`src/rtl/uart_rx.sv`:
```
// UART receiver: 8 data bits, LSB first, 1 stop bit, 16x oversampling.
// Define UART_RX_PARITY_EN to expect an even-parity bit after the data bits.
module uart_rx #(
    parameter int CLK_FREQ = 50000000,
    parameter int BAUD     = 9600
) (
    input  logic       clk,
    input  logic       reset,
    input  logic       serial_in,
    output logic [7:0] data_out,
    output logic       data_valid,
    output logic       frame_err,
    output logic       parity_err,
    output logic       busy
);

    localparam int DATA_W   = 8;
    localparam int BIT_W    = $clog2(DATA_W);
    localparam int TICK_DIV = CLK_FREQ / (BAUD * 16);
    localparam int DIV_W    = (TICK_DIV > 1) ? $clog2(TICK_DIV) : 1;
    localparam logic [DIV_W-1:0] DIV_LAST = DIV_W'(TICK_DIV - 1);
    localparam logic [BIT_W-1:0] BIT_LAST = BIT_W'(DATA_W - 1);

    typedef enum logic [2:0] {
        IDLE,
        START,
        DATA,
`ifdef UART_RX_PARITY_EN
        PARITY,
`endif
        STOP,
        WAIT_IDLE
    } state_t;

    state_t state, state_nxt;

    logic              sync_p0, sync_p1, line_p2;
    logic              fall;
    logic [DIV_W-1:0]  div_cnt;
    logic              tick;
    logic [3:0]        tick_cnt;
    logic [BIT_W-1:0]  bit_cnt;
    logic [DATA_W-1:0] shift_reg;
    logic              sample_mid, sample_bit;
    logic              clr_cnt, shift_en, done_ok, done_ferr;

`ifdef UART_RX_PARITY_EN
    logic par_bit, par_ok, done_perr;

    function automatic logic even_parity(input logic [DATA_W-1:0] d);
        return ^d;
    endfunction
`endif

    // stage p0/p1: metastability synchronizer; p2: previous value for edge detect
    always_ff @(posedge clk) begin
        if (reset) begin
            sync_p0 <= 1'b1;
            sync_p1 <= 1'b1;
            line_p2 <= 1'b1;
        end else begin
            sync_p0 <= serial_in;
            sync_p1 <= sync_p0;
            line_p2 <= sync_p1;
        end
    end

    assign fall       = line_p2 & ~sync_p1;
    assign busy       = (state != IDLE);
    assign tick       = busy && (div_cnt == DIV_LAST);
    assign sample_mid = tick && (tick_cnt == 4'd7);
    assign sample_bit = tick && (tick_cnt == 4'd15);

    always_ff @(posedge clk) begin
        if (reset || clr_cnt || !busy)
            div_cnt <= '0;
        else if (div_cnt == DIV_LAST)
            div_cnt <= '0;
        else
            div_cnt <= div_cnt + DIV_W'(1);
    end

    // tick_cnt wraps 15 -> 0, so each data bit lands 16 ticks after the previous one
    always_ff @(posedge clk) begin
        if (reset || clr_cnt) begin
            tick_cnt <= 4'd0;
            bit_cnt  <= '0;
        end else begin
            if (tick)
                tick_cnt <= tick_cnt + 4'd1;
            if (shift_en)
                bit_cnt <= bit_cnt + BIT_W'(1);
        end
    end

    always_ff @(posedge clk) begin
        if (reset)
            shift_reg <= '0;
        else if (shift_en)
            shift_reg <= {sync_p1, shift_reg[DATA_W-1:1]};
    end

`ifdef UART_RX_PARITY_EN
    always_ff @(posedge clk) begin
        if (reset)
            par_bit <= 1'b0;
        else if (state == PARITY && sample_bit)
            par_bit <= sync_p1;
    end

    assign par_ok = (even_parity(shift_reg) == par_bit);
`endif

    always_ff @(posedge clk) begin
        if (reset)
            state <= IDLE;
        else
            state <= state_nxt;
    end

    always_comb begin
        state_nxt = state;
        clr_cnt   = 1'b0;
        shift_en  = 1'b0;
        done_ok   = 1'b0;
        done_ferr = 1'b0;
`ifdef UART_RX_PARITY_EN
        done_perr = 1'b0;
`endif
        case (state)
            IDLE: begin
                if (fall) begin
                    state_nxt = START;
                    clr_cnt   = 1'b1;
                end
            end
            START: begin
                if (sample_mid) begin
                    if (!sync_p1) begin
                        state_nxt = DATA;
                        clr_cnt   = 1'b1;
                    end else begin
                        state_nxt = IDLE;
                    end
                end
            end
            DATA: begin
                if (sample_bit) begin
                    shift_en = 1'b1;
                    if (bit_cnt == BIT_LAST)
`ifdef UART_RX_PARITY_EN
                        state_nxt = PARITY;
`else
                        state_nxt = STOP;
`endif
                end
            end
`ifdef UART_RX_PARITY_EN
            PARITY: begin
                if (sample_bit)
                    state_nxt = STOP;
            end
`endif
            STOP: begin
                if (sample_bit) begin
                    if (sync_p1) begin
                        state_nxt = IDLE;
`ifdef UART_RX_PARITY_EN
                        if (par_ok)
                            done_ok = 1'b1;
                        else
                            done_perr = 1'b1;
`else
                        done_ok = 1'b1;
`endif
                    end else begin
                        // a bad stop bit outranks any parity result
                        done_ferr = 1'b1;
                        state_nxt = WAIT_IDLE;
                    end
                end
            end
            WAIT_IDLE: begin
                if (sync_p1)
                    state_nxt = IDLE;
            end
            default: state_nxt = IDLE;
        endcase
    end

    // output stage: pulses appear one clk after the stop-bit sample edge
    always_ff @(posedge clk) begin
        if (reset) begin
            data_out   <= 8'h00;
            data_valid <= 1'b0;
            frame_err  <= 1'b0;
        end else begin
            data_valid <= done_ok;
            frame_err  <= done_ferr;
            if (done_ok)
                data_out <= shift_reg;
        end
    end

`ifdef UART_RX_PARITY_EN
    always_ff @(posedge clk) begin
        if (reset)
            parity_err <= 1'b0;
        else
            parity_err <= done_perr;
    end
`else
    assign parity_err = 1'b0;
`endif

endmodule

```
`config.mk`:
```
export PLATFORM = ihp-sg13g2
export DESIGN_NAME = uart_rx
export DESIGN_NICKNAME = d
export VERILOG_FILES = /design/src/rtl/uart_rx.sv
export SDC_FILE = /design/constraint.sdc
export NUM_CORES = 1
export LEC_CHECK = 0
export BUFFER_PORTS_ARGS = -buffer_cell sg13g2_buf_2
export CORE_UTILIZATION = 50
export DETAILED_ROUTE_END_ITERATION = 6
export GPL_ROUTABILITY_DRIVEN = 0
export PLACE_DENSITY = 0.71
export SYNTH_ARGS = -nofsm -noshare
export SYNTH_HDL_FRONTEND = slang
export SYNTH_SLANG_ARGS = --single-unit
export TNS_END_PERCENT = 10
```
`constraint.sdc`:
```
create_clock -name clk -period 2.9 [get_ports clk]
set_input_delay 0.145 -clock clk [delete_from_list [all_inputs] [get_ports clk]]
set_output_delay 0.145 -clock clk [all_outputs]
set_load 0.01 [all_outputs]
```
`ihp-sg13g2_excerpts/config.mk`:
```
# Excerpt of ihp-sg13g2/config.mk
# A value set with ?= is a default, which the design's own settings replace.
export DONT_USE_CELLS += \
sg13g2_lgcp_1 \
sg13g2_sighold \
sg13g2_slgcp_1 \
sg13g2_dfrbp_2
export IO_PLACER_V ?= Metal2
export IO_PLACER_H ?= Metal3
export CORE_MARGIN ?= 17.5
export PLACE_DENSITY ?= 0.65
export MIN_ROUTING_LAYER    ?= Metal2
export MAX_ROUTING_LAYER    ?= Metal5
```
`ihp-sg13g2_excerpts/tech.lef`:
```
# Excerpt of ihp-sg13g2/lef/sg13g2_tech.lef
LAYER Metal1
  TYPE ROUTING ;
  DIRECTION HORIZONTAL ;
  PITCH 0.42 ;
  WIDTH 0.16 ;
END Metal1
LAYER Metal2
  TYPE ROUTING ;
  DIRECTION VERTICAL ;
  PITCH 0.48 ;
  WIDTH 0.20 ;
END Metal2
LAYER Metal3
  TYPE ROUTING ;
  DIRECTION HORIZONTAL ;
  PITCH 0.42 ;
  WIDTH 0.20 ;
END Metal3
LAYER Metal4
  TYPE ROUTING ;
  DIRECTION VERTICAL ;
  PITCH 0.48 ;
  WIDTH 0.20 ;
END Metal4
LAYER Metal5
  TYPE ROUTING ;
  DIRECTION HORIZONTAL ;
  PITCH 0.42 ;
  WIDTH 0.20 ;
END Metal5
# Excerpt of ihp-sg13g2/lef/sg13g2_stdcell.lef
SITE CoreSite
  CLASS CORE ;
  SIZE 0.48 BY 3.78 ;
END CoreSite
```
`ihp-sg13g2_excerpts/setRC.tcl`:
```
# Excerpt of ihp-sg13g2/setRC.tcl
# kohm/um and pF/um, for estimates until the routed wires are extracted.
set_layer_rc -layer Metal2 -resistance 2.53519E-03 -capacitance 1.69121E-04
set_layer_rc -layer Metal3 -resistance 1.54329E-03 -capacitance 1.82832E-04
set_layer_rc -layer Metal4 -resistance 6.31424E-04 -capacitance 1.66454E-04
set_layer_rc -layer Metal5 -resistance 6.84051E-04 -capacitance 8.57431E-05
set_wire_rc -signal -resistance 2.07259E-03 -capacitance 1.73072E-04
set_wire_rc -clock -resistance 2.48603E-03 -capacitance 1.44812E-04
```
`ihp-sg13g2_excerpts/cells.lib`:
```
/* Parts of the Liberty data used for synthesis and timing (excerpt, values as in the source). It
   holds, for a selection of cell families, the type with the most instances after synthesis (run
   1). Some cells of the worst setup path after synthesis (run 1) are included. Delay tables are
   given for some arcs of that path, cut to the rows and columns near its slews and loads. Where
   several tables fit an arc's edges, the slowest sets its delay; tables that set no delay on this
   path are left out. Other cells, attributes and tables are omitted. */
/* ihp-sg13g2/lib/sg13g2_stdcell_typ_1p20V_25C.lib */
library (sg13g2_stdcell_typ_1p20V_25C) {
  delay_model : table_lookup;
  capacitive_load_unit (1,pf);
  leakage_power_unit : "1pW";
  time_unit : "1ns";
  voltage_unit : "1V";
  input_threshold_pct_fall : 50;
  input_threshold_pct_rise : 50;
  nom_temperature : 25;
  nom_voltage : 1.2;
  output_threshold_pct_fall : 50;
  output_threshold_pct_rise : 50;
  slew_lower_threshold_pct_fall : 20;
  slew_lower_threshold_pct_rise : 20;
  slew_upper_threshold_pct_fall : 80;
  slew_upper_threshold_pct_rise : 80;
  operating_conditions (sg13g2_stdcell_typ_1p20V_25C) {
    process : 1;
    temperature : 25;
    voltage : 1.2;
  }
  lu_table_template (TIMING_DELAY_7x7ds1) {
    variable_1 : input_net_transition;
    variable_2 : total_output_net_capacitance;
  }
  cell (sg13g2_a21oi_1) {
    area : 9.072;
    cell_leakage_power : 114.477;
    pin (Y) {
      direction : "output";
      function : "!((A1*A2)+B1)";
      max_capacitance : 0.3;
    }
    pin (A1) {
      direction : "input";
      capacitance : 0.00301392;
      rise_capacitance : 0.00298592;
      fall_capacitance : 0.00304192;
    }
    pin (A2) {
      direction : "input";
      capacitance : 0.00304949;
      rise_capacitance : 0.00309582;
      fall_capacitance : 0.00300316;
    }
    pin (B1) {
      direction : "input";
      capacitance : 0.00287829;
      rise_capacitance : 0.0029488;
      fall_capacitance : 0.00280779;
    }
  }
  cell (sg13g2_buf_2) {
    area : 9.072;
    pin (X) {
      direction : "output";
      function : "A";
      max_capacitance : 0.6;
      timing () {
        related_pin : "A";
        timing_sense : positive_unate;
        timing_type : combinational;
        cell_fall (TIMING_DELAY_7x7ds1) {
          index_1 ("0.0186, 0.0966");
          index_2 ("0.001, 0.0468, 0.078");
          values ( \
            "0.0610477, 0.122568, 0.157706", \
            "0.0973287, 0.160149, 0.195372" \
          );
        }
      }
    }
    pin (A) {
      direction : "input";
      capacitance : 0.00261926;
      rise_capacitance : 0.002663;
      fall_capacitance : 0.00257552;
    }
  }
  cell (sg13g2_dfrbpq_1) {
    area : 48.9888;
    cell_leakage_power : 510.516;
    pin (Q) {
      direction : "output";
      function : "IQ";
      max_capacitance : 0.3;
      timing () {
        related_pin : "CLK";
        timing_sense : non_unate;
        timing_type : rising_edge;
        cell_fall (TIMING_DELAY_7x7ds1) {
          index_1 ("0.0186, 0.0966");
          index_2 ("0.001, 0.0234, 0.039");
          values ( \
            "0.154285, 0.209118, 0.243731", \
            "0.191894, 0.246853, 0.281603" \
          );
        }
      }
    }
    pin (CLK) {
      direction : "input";
      capacitance : 0.00276968;
      rise_capacitance : 0.00296935;
      fall_capacitance : 0.00253673;
    }
    pin (D) {
      direction : "input";
      capacitance : 0.00141962;
      rise_capacitance : 0.00140953;
      fall_capacitance : 0.00142972;
    }
    pin (RESET_B) {
      direction : "input";
      capacitance : 0.00508666;
      rise_capacitance : 0.00509659;
      fall_capacitance : 0.00507838;
    }
    ff (IQ,IQN) {
      clear : "RESET_B'";
      clocked_on : "CLK";
      next_state : "D";
    }
  }
  cell (sg13g2_mux2_1) {
    area : 18.144;
    cell_leakage_power : 246.339;
    pin (X) {
      direction : "output";
      function : "(!S*A0)+(S*A1)";
      max_capacitance : 0.3;
      timing () {
        related_pin : "S";
        timing_sense : negative_unate;
        timing_type : combinational;
        when : "(A0 * !A1)";
        cell_rise (TIMING_DELAY_7x7ds1) {
          index_1 ("0.0186, 0.0966");
          index_2 ("0.001, 0.0234, 0.039");
          values ( \
            "0.115562, 0.184804, 0.228487", \
            "0.148863, 0.218209, 0.261906" \
          );
        }
      }
    }
    pin (A0) {
      direction : "input";
      capacitance : 0.00278055;
      rise_capacitance : 0.00282301;
      fall_capacitance : 0.00273808;
    }
    pin (A1) {
      direction : "input";
      capacitance : 0.00288461;
      rise_capacitance : 0.0029269;
      fall_capacitance : 0.00284232;
    }
    pin (S) {
      direction : "input";
      capacitance : 0.00505031;
      rise_capacitance : 0.00509659;
      fall_capacitance : 0.00500403;
    }
  }
  cell (sg13g2_nand2_1) {
    area : 7.2576;
    cell_leakage_power : 81.2456;
    pin (Y) {
      direction : "output";
      function : "!(A*B)";
      max_capacitance : 0.3;
    }
    pin (A) {
      direction : "input";
      capacitance : 0.00288593;
      rise_capacitance : 0.00292764;
      fall_capacitance : 0.00284422;
    }
    pin (B) {
      direction : "input";
      capacitance : 0.00297812;
      rise_capacitance : 0.00309603;
      fall_capacitance : 0.0028602;
    }
  }
  cell (sg13g2_nand2b_1) {
    area : 9.072;
    pin (Y) {
      direction : "output";
      function : "!(!A_N*B)";
      max_capacitance : 0.3;
      timing () {
        related_pin : "A_N";
        timing_sense : positive_unate;
        timing_type : combinational;
        cell_fall (TIMING_DELAY_7x7ds1) {
          index_1 ("0.0186, 0.0966");
          index_2 ("0.001, 0.0234");
          values ( \
            "0.0626503, 0.158686", \
            "0.0948581, 0.191487" \
          );
        }
      }
    }
    pin (A_N) {
      direction : "input";
      capacitance : 0.00224218;
      rise_capacitance : 0.0022721;
      fall_capacitance : 0.00221226;
    }
    pin (B) {
      direction : "input";
      capacitance : 0.00302537;
      rise_capacitance : 0.00314371;
      fall_capacitance : 0.00290704;
    }
  }
  cell (sg13g2_nand3_1) {
    area : 9.072;
    pin (Y) {
      direction : "output";
      function : "!(A*B*C)";
      max_capacitance : 0.3;
      timing () {
        related_pin : "A";
        timing_sense : negative_unate;
        timing_type : combinational;
        cell_fall (TIMING_DELAY_7x7ds1) {
          index_1 ("0.0966, 0.174, 0.3294");
          index_2 ("0.001, 0.0234");
          values ( \
            "0.0694206, 0.217081", \
            "0.0856332, 0.252329", \
            "0.108146, 0.311207" \
          );
        }
      }
    }
    pin (A) {
      direction : "input";
      capacitance : 0.00287977;
      rise_capacitance : 0.00291574;
      fall_capacitance : 0.0028438;
    }
    pin (B) {
      direction : "input";
      capacitance : 0.00300949;
      rise_capacitance : 0.00311491;
      fall_capacitance : 0.00290407;
    }
    pin (C) {
      direction : "input";
      capacitance : 0.00297917;
      rise_capacitance : 0.00310025;
      fall_capacitance : 0.00285809;
    }
  }
  cell (sg13g2_nor2_1) {
    area : 7.2576;
    cell_leakage_power : 82.9235;
    pin (Y) {
      direction : "output";
      function : "!(A+B)";
      max_capacitance : 0.3;
    }
    pin (A) {
      direction : "input";
      capacitance : 0.00304068;
      rise_capacitance : 0.00301218;
      fall_capacitance : 0.00306918;
    }
    pin (B) {
      direction : "input";
      capacitance : 0.00291906;
      rise_capacitance : 0.00299277;
      fall_capacitance : 0.00284534;
    }
  }
  cell (sg13g2_nor2b_1) {
    area : 9.072;
    pin (Y) {
      direction : "output";
      function : "!(A+!B_N)";
      max_capacitance : 0.3;
      timing () {
        related_pin : "B_N";
        timing_sense : positive_unate;
        timing_type : combinational;
        cell_rise (TIMING_DELAY_7x7ds1) {
          index_1 ("0.0186, 0.0966");
          index_2 ("0.001, 0.0234");
          values ( \
            "0.0718906, 0.203199", \
            "0.105429, 0.236985" \
          );
        }
      }
    }
    pin (A) {
      direction : "input";
      capacitance : 0.00292348;
      rise_capacitance : 0.00299738;
      fall_capacitance : 0.00284958;
    }
    pin (B_N) {
      direction : "input";
      capacitance : 0.00226593;
      rise_capacitance : 0.00229613;
      fall_capacitance : 0.00223574;
    }
  }
}
```
# The excerpt's cells in the synthesized netlist (run 1)
# synth_cells_by_type
cell	n	area_um2
dfrbpq_1	40	1959.6
nand2_1	23	166.9
nor2_1	17	123.4
a21oi_1	15	136.1
nor2b_1	10	90.7
mux2_1	8	145.2
nand3_1	6	54.4
nand2b_1	3	27.2
buf_2	2	18.1
other types (20)	62	671.3
all cells	186	3392.9

# Cell delays on the worst setup path before layout (run 1)
# No wires, ideal clock.
# synth_launch
path_type	flip-flop to flip-flop
launch_clk_at_ns	0.0000
# synth_path_arcs
cell	arc	edge_in_out	input_transition_ns	load_pF	arc_delay_ns
dfrbpq_1	CLK -> Q	rise -> fall	0.0000	0.0108	0.1693
nand2b_1	A_N -> Y	fall -> fall	0.0426	0.0056	0.0925
nor4_2	C -> Y	fall -> rise	0.0497	0.0234	0.2358
nand3_1	A -> Y	rise -> fall	0.2550	0.0026	0.1104
buf_2	A -> X	fall -> fall	0.0851	0.0186	0.1160
buf_4	A -> X	fall -> fall	0.0428	0.0410	0.1019
mux2_1	S -> X	fall -> rise	0.0461	0.0023	0.1313
nor2b_1	B_N -> Y	rise -> rise	0.0304	0.0014	0.0794
# synth_path_end
t_arrival_ns	1.0367
required_time_ns	2.7756
path_slack_ns	1.7390

==> flow_metrics.tcl, run 1 <==
set metrics [dict create \
    status "complete, no violations" \
    num_antenna_cells 0 \
    ant_nets 0 \
    nets 248 \
    cts_setup_buffers 0 \
    preCtsSetupSlack_ns 1.29 \
    finalSetupTns_ns 0 \
    cts.path.max_buffers 2 \
    hold_end "div_cnt[1]$_SDFF_PP0_" \
    setup_violations 0 \
    floorplan.initialDensity 0.521 \
    timing.setup.critical_path_class "register to register" \
    ys_ff_latch 40 \
    drt_pass_1_iters 4 \
    flop_to_flop_setup_slack_ns 1.30 \
    antenna_violations_before_repair 0 \
    crit_path_top_delay_cell "sg13g2_nand3_1" \
    n_fill_cell 349 \
    first_pass_grt_wire_length_um 8040 \
    startpoint_type "register" \
    timing.critical_path.arrival_ns 1.70 \
    path_delay_family "simple AND/OR/NAND/NOR gates" \
    r2r_end "shift_reg[0]$_SDFFE_PP0P_" \
    first_global_vias 1441 \
    drc 0 \
    stdcell_count 243 \
    cts.reportedPaths.clkPinSlew_ns 0.04 \
    buffer_ports.inserted 13 \
    critical_path.cell_chain "nand2b_1, nor4_2, nand3_1, buf_1, mux2_1, nor2b_1" \
    yosys.area.top_type "sg13g2_dfrbpq_1" \
    die_h_um 117 \
    synthesis.yosys.warnings 1 \
    wire_per_inst_um 18.9 \
    drv.max_cap_violation_count 0 \
    num_vias 1294 \
    synthMostInstantiatedCell "sg13g2_dfrbpq_1" \
    rsz0062_at_grt "no" \
    htreeDepth 3 \
    finalHoldViolCount 0 \
    cts_inserted_buffers 9 \
    ctsRootBufferMaster "sg13g2_buf_4" \
    layout.area.seq_sq_um 1960 \
    cts_sinks 40 \
    worst_hold_path.num_cells 2 \
    yosys-top-cells-count "sg13g2_dfrbpq_1, sg13g2_nand2_1, sg13g2_nor2_1" \
    dr.max_layer_used "Metal4" \
    dpl.hpwl_um 3360 \
    max_freq_mhz 625 \
    cp_slowest_stage_delay_ns 0.34 \
    multi_input_comb_area_sq_um 1330 \
    dr.first_iter.drc_count 40 \
    skew_ns 0.00607 \
    max_slew.worst_pin.slew_ns 0.424 \
    row_count 21 \
    drv_slew 0 \
    critical_path.endpoint_type "register" \
    crit_required_ns 3.00 \
    post_synth_num_cell_types 29 \
    maximum_number_of_pins_on_one_net_before_global_route_repair 9 \
    via_per_inst 5.33 \
    die_outline_area_sq_um 13800 \
    synthesis.area_per_instance_sq_um 18.2 \
    area_delta_synth_final_pct 14.5 \
    finalCritPeriodShare 0.552 \
    share_of_layout_cells_above_drive_strength_1 0.0988 \
    post-synth-top-area-fraction 0.578 \
    p_per_area_nw_per_um2 264 \
    depth_of_the_most_critical_reg_to_reg_path 6 \
    synth_cells 186 \
    cts_tree "done" \
    tap-cell-count 0 \
    metal3_length_um 2050 \
    path_buf_inv 1 \
    relSlewSlack 0.831 \
    worst_slack_ns 1.30 \
    synthTopCellsByArea "sg13g2_dfrbpq_1, sg13g2_nand2_1, sg13g2_mux2_1, sg13g2_a21oi_1, sg13g2_nor2_1" \
    post_synth_instance_area_sq_um 3390 \
    fp.coreArea_sq_um 6520 \
    postSynth.topFlopCell "sg13g2_dfrbpq_1" \
    detail_route.wirelength_um 4600 \
    grt.total_usage 0.0525 \
    synth-seq-area-share 0.578 \
    finalCriticalPeriod_ns 1.60 \
    wirelength_metal2_um 2520 \
    clock_latency_of_the_later_clocked_register_in_the_worst_skew_pair_ns 0.23 \
    drv_fanout 0 \
    worstReg2RegStart "div_cnt[7]$_SDFF_PP0_" \
    power.static_leakage_nw 178 \
    post_cts_resized 0 \
    die_width_um 117 \
    vdd_drop_max_v 0.00184 \
    grt-ovfl-total 0 \
    hp-class "input pin to register" \
    io_pins 15 \
    placedCellCount 234 \
    metal4_wirelength_um 31 \
    path_max_fanout 8 \
    largest_reg_flops 9 \
    worst_hold_startpoint "reset" \
    hold_fix_buffers_at_cts 0 \
]
[kinds of logic (layout without fill, tap and decap cells)]
| family | Yosys count | after routing | synth area share |
|---|---|---|---|
| AOI/OAI and AO/OA | 25 | 25 | 0.0684 |
| xor gates and xnor gates | 12 | 12 | 0.0513 |
| buffers and inverters | 12 | 30 | 0.0267 |
| DFF | 40 | 40 | 0.578 |
| muxes | 8 | 8 | 0.0428 |
| other | 2 | 41 | 0.00428 |
| and+or+nand+nor | 87 | 87 | 0.229 |
[cell type report]
cell class | count | area share
clock buffer | 9 | 0.0336
inverter | 4 | 0.00560
multi-input combinational | 132 | 0.342
sequential | 40 | 0.504
tie | 41 | 0.0766
timing repair buffer | 17 | 0.0378
[per-layer routing]
layer / global-route usage / up-vias
Metal3: 0.0818 / 6
Metal4: 0 / 0
Metal5: 0 / -
Metal2: 0.135 / 557
Metal1: - / 731
[power by group]
group	total, mW	switching [mW]	internal (mW)
clock network	0.232	0.118	0.114
logic	0.0352	0.0246	0.0106
registers	0.756	0.00627	0.750
total	1.02	0.149	0.874
[layout by cell type (no fill, tap or decap), types with 4 or more instances in the layout]
cell type        count
sg13g2_o21ai_1       8
sg13g2_or3_1         4
sg13g2_nand3_1       6
sg13g2_nor2_1       17
sg13g2_buf_2        13
sg13g2_xor2_1        7
sg13g2_inv_1         4
sg13g2_or2_1         5
sg13g2_buf_1         4
sg13g2_a21oi_1      15
sg13g2_nor2b_1      10
sg13g2_tiehi        40
sg13g2_buf_4         9
sg13g2_nand2_1      23
sg13g2_mux2_1        8
sg13g2_dfrbpq_1     40
sg13g2_nor3_1        6
sg13g2_xnor2_1       5
sg13g2_nand4_1       5
[stage by stage]
step | power [mW] | util | hold WS, ns | cell area [sq um]
global placement | 0.800 | 0.576 | 0.281 | 3750
floorplan | 0.789 | - | 0.250 | 3680
detailed placement | 0.800 | 0.576 | 0.288 | 3750
global route | 1.06 | 0.596 | 0.0540 | 3880
finish | 1.02 | 0.596 | 0.0652 | 3880
CTS | 1.03 | 0.596 | 0.0641 | 3880
[worst max-delay path by stage]
stage / slack, ns / to / start / cells after the start
after floorplan: 1.74 / shift_reg[1]$_SDFFE_PP0P_ / div_cnt[7]$_SDFF_PP0_ / 7
after global placement: 1.34 / shift_reg[2]$_SDFFE_PP0P_ / div_cnt[5]$_SDFF_PP0_ / 6
after detailed placement: 1.29 / shift_reg[0]$_SDFFE_PP0P_ / div_cnt[7]$_SDFF_PP0_ / 6
after CTS: 1.26 / shift_reg[0]$_SDFFE_PP0P_ / div_cnt[7]$_SDFF_PP0_ / 6
after global routing: 1.11 / shift_reg[0]$_SDFFE_PP0P_ / div_cnt[7]$_SDFF_PP0_ / 6
final: 1.30 / shift_reg[0]$_SDFFE_PP0P_ / div_cnt[7]$_SDFF_PP0_ / 6
(Power assumes the default switching activity.)
==> run 2: changes to the inputs <==
Settings changed: PLACE_DENSITY 0.71 to 0.74.
Clock period 2.9 ns to 1.35 ns, I/O delays scaled along.
==> flow_metrics.tcl, run 2 (synthesis gave the netlist of run 1 again) <==
set metrics [dict create \
    die_outline_area_sq_um 13800 \
    cts.reportedPaths.clkPinSlew_ns 0.04 \
    placedCellCount 242 \
    max_slew.worst_pin.slew_ns 0.339 \
    first_global_vias 1364 \
    power.static_leakage_nw 176 \
    setup_violations 0 \
    critical_path.endpoint_type "register" \
    startpoint_type "register" \
    drv_fanout 0 \
    ctsRootBufferMaster "sg13g2_buf_4" \
    metal3_length_um 2030 \
    clock_latency_of_the_later_clocked_register_in_the_worst_skew_pair_ns 0.22 \
    drc 0 \
    worst_slack_ns 0.0799 \
    grt-ovfl-total 0 \
    drv.max_cap_violation_count 0 \
    detailed_place.area_sq_um 3810 \
    tap-cell-count 0 \
    max_freq_mhz 787 \
    grt.total_usage 0.0522 \
    vdd_drop_max_v 0.00360 \
    wire_per_inst_um 18.9 \
    relSlewSlack 0.865 \
    die_h_um 117 \
    preCtsSetupSlack_ns 0.0176 \
    row_count 21 \
    num_antenna_cells 0 \
    most-common-layout-cells "sg13g2_dfrbpq_1, sg13g2_tiehi, sg13g2_nand2_1" \
    status "complete, no violations" \
    drv_slew 0 \
    nets 260 \
    via_per_inst 5.22 \
    share_of_layout_cells_above_drive_strength_1 0.118 \
    path_max_fanout 8 \
    cts_tree "done" \
    dr.max_layer_used "Metal4" \
    ant_nets 0 \
    p_per_area_nw_per_um2 545 \
    floorplan.initialDensity 0.521 \
    finalHoldViolCount 0 \
    wirelength_metal2_um 2740 \
    timing.critical_path.arrival_ns 1.36 \
    share_of_the_core_filled_with_cells_in_the_final_layout 0.617 \
    fp.coreArea_sq_um 6520 \
    antenna_violations_before_repair 0 \
    buffer_ports.inserted 13 \
    drt_pass_1_iters 4 \
    metal4_wirelength_um 49 \
    dpl.hpwl_um 3610 \
    largest_reg_flops 9 \
    finalSetupTns_ns 0 \
    crit_required_ns 1.44 \
    cts_sinks 40 \
    area_delta_synth_final_pct 18.4 \
    cts_inserted_buffers 9 \
    die_width_um 117 \
    io_pins 15 \
    whs_ns 0.291 \
    hp-class "register to register" \
    finalCritPeriodShare 0.941 \
    post-route-cell-area_sq_um 4020 \
    stdcell_count 255 \
    first_pass_grt_wire_length_um 7820 \
    detail_route.wirelength_um 4820 \
    dr.first_iter.drc_count 62 \
    htreeDepth 3 \
    cts.path.max_buffers 2 \
    maximum_number_of_pins_on_one_net_before_global_route_repair 9 \
    skew_ns 0.00296 \
    timing.setup.critical_path_class "register to register" \
    finalCriticalPeriod_ns 1.27 \
    total_power_mw 2.19 \
    num_vias 1332 \
]
-- run 2: report_power, final --
| part | internal (mW) | switching (mW) |
|---|---|---|
| clock | 0.244 | 0.239 |
| sequential | 1.61 | 0.0137 |
| combinational | 0.0267 | 0.0551 |
-- run 2: path summary, 6_finish.rpt --
path | slack (ns) | end | cells after the start | from
worst max register to register | 0.08 | shift_reg[2]$_SDFFE_PP0P_ | 7 | tick_cnt[1]$_SDFFE_PP0P_
worst max-delay path | 0.08 | shift_reg[2]$_SDFFE_PP0P_ | 7 | tick_cnt[1]$_SDFFE_PP0P_
worst min register to register | 0.29 | sync_p1$_SDFF_PP1_ | 1 | sync_p0$_SDFF_PP1_
worst min-delay path | 0.29 | sync_p1$_SDFF_PP1_ | 1 | sync_p0$_SDFF_PP1_
-- run 2: worst max-delay path, cell delays in order (launching register included) --
cell             delay, ns
sg13g2_dfrbpq_1       0.22
sg13g2_nand4_1        0.13
sg13g2_buf_2          0.12
sg13g2_nor3_1         0.13
sg13g2_nand3_1        0.15
sg13g2_buf_4          0.15
sg13g2_mux2_1         0.14
sg13g2_nor2b_1        0.10
-- run 2: repair_timing --
item / 4_1_cts / 5_1_grt
hold buffers: 1 / 1
setup buffers: 0 / 2
setup endpoints to repair: 1 / 25
resized for setup: 1 / 3
endpoints found under the hold margin: 1 / 1
pin swaps: 0 / 3
-- run 2: layout make-up --
type	count	area, sq um
inverter	4	21.8
clock buffer	9	131
sequential	40	1960
timing repair buffer	29	269
fill	326	2500
multi-input combinational	132	1340
tie	41	298
-- run 2: routing by layer --
metal / vias to the layer above / global-route usage
Metal1: 761 / -
Metal2: 559 / 0.136
Metal3: 12 / 0.0797
Metal4: 0 / 0
Metal5: - / 0
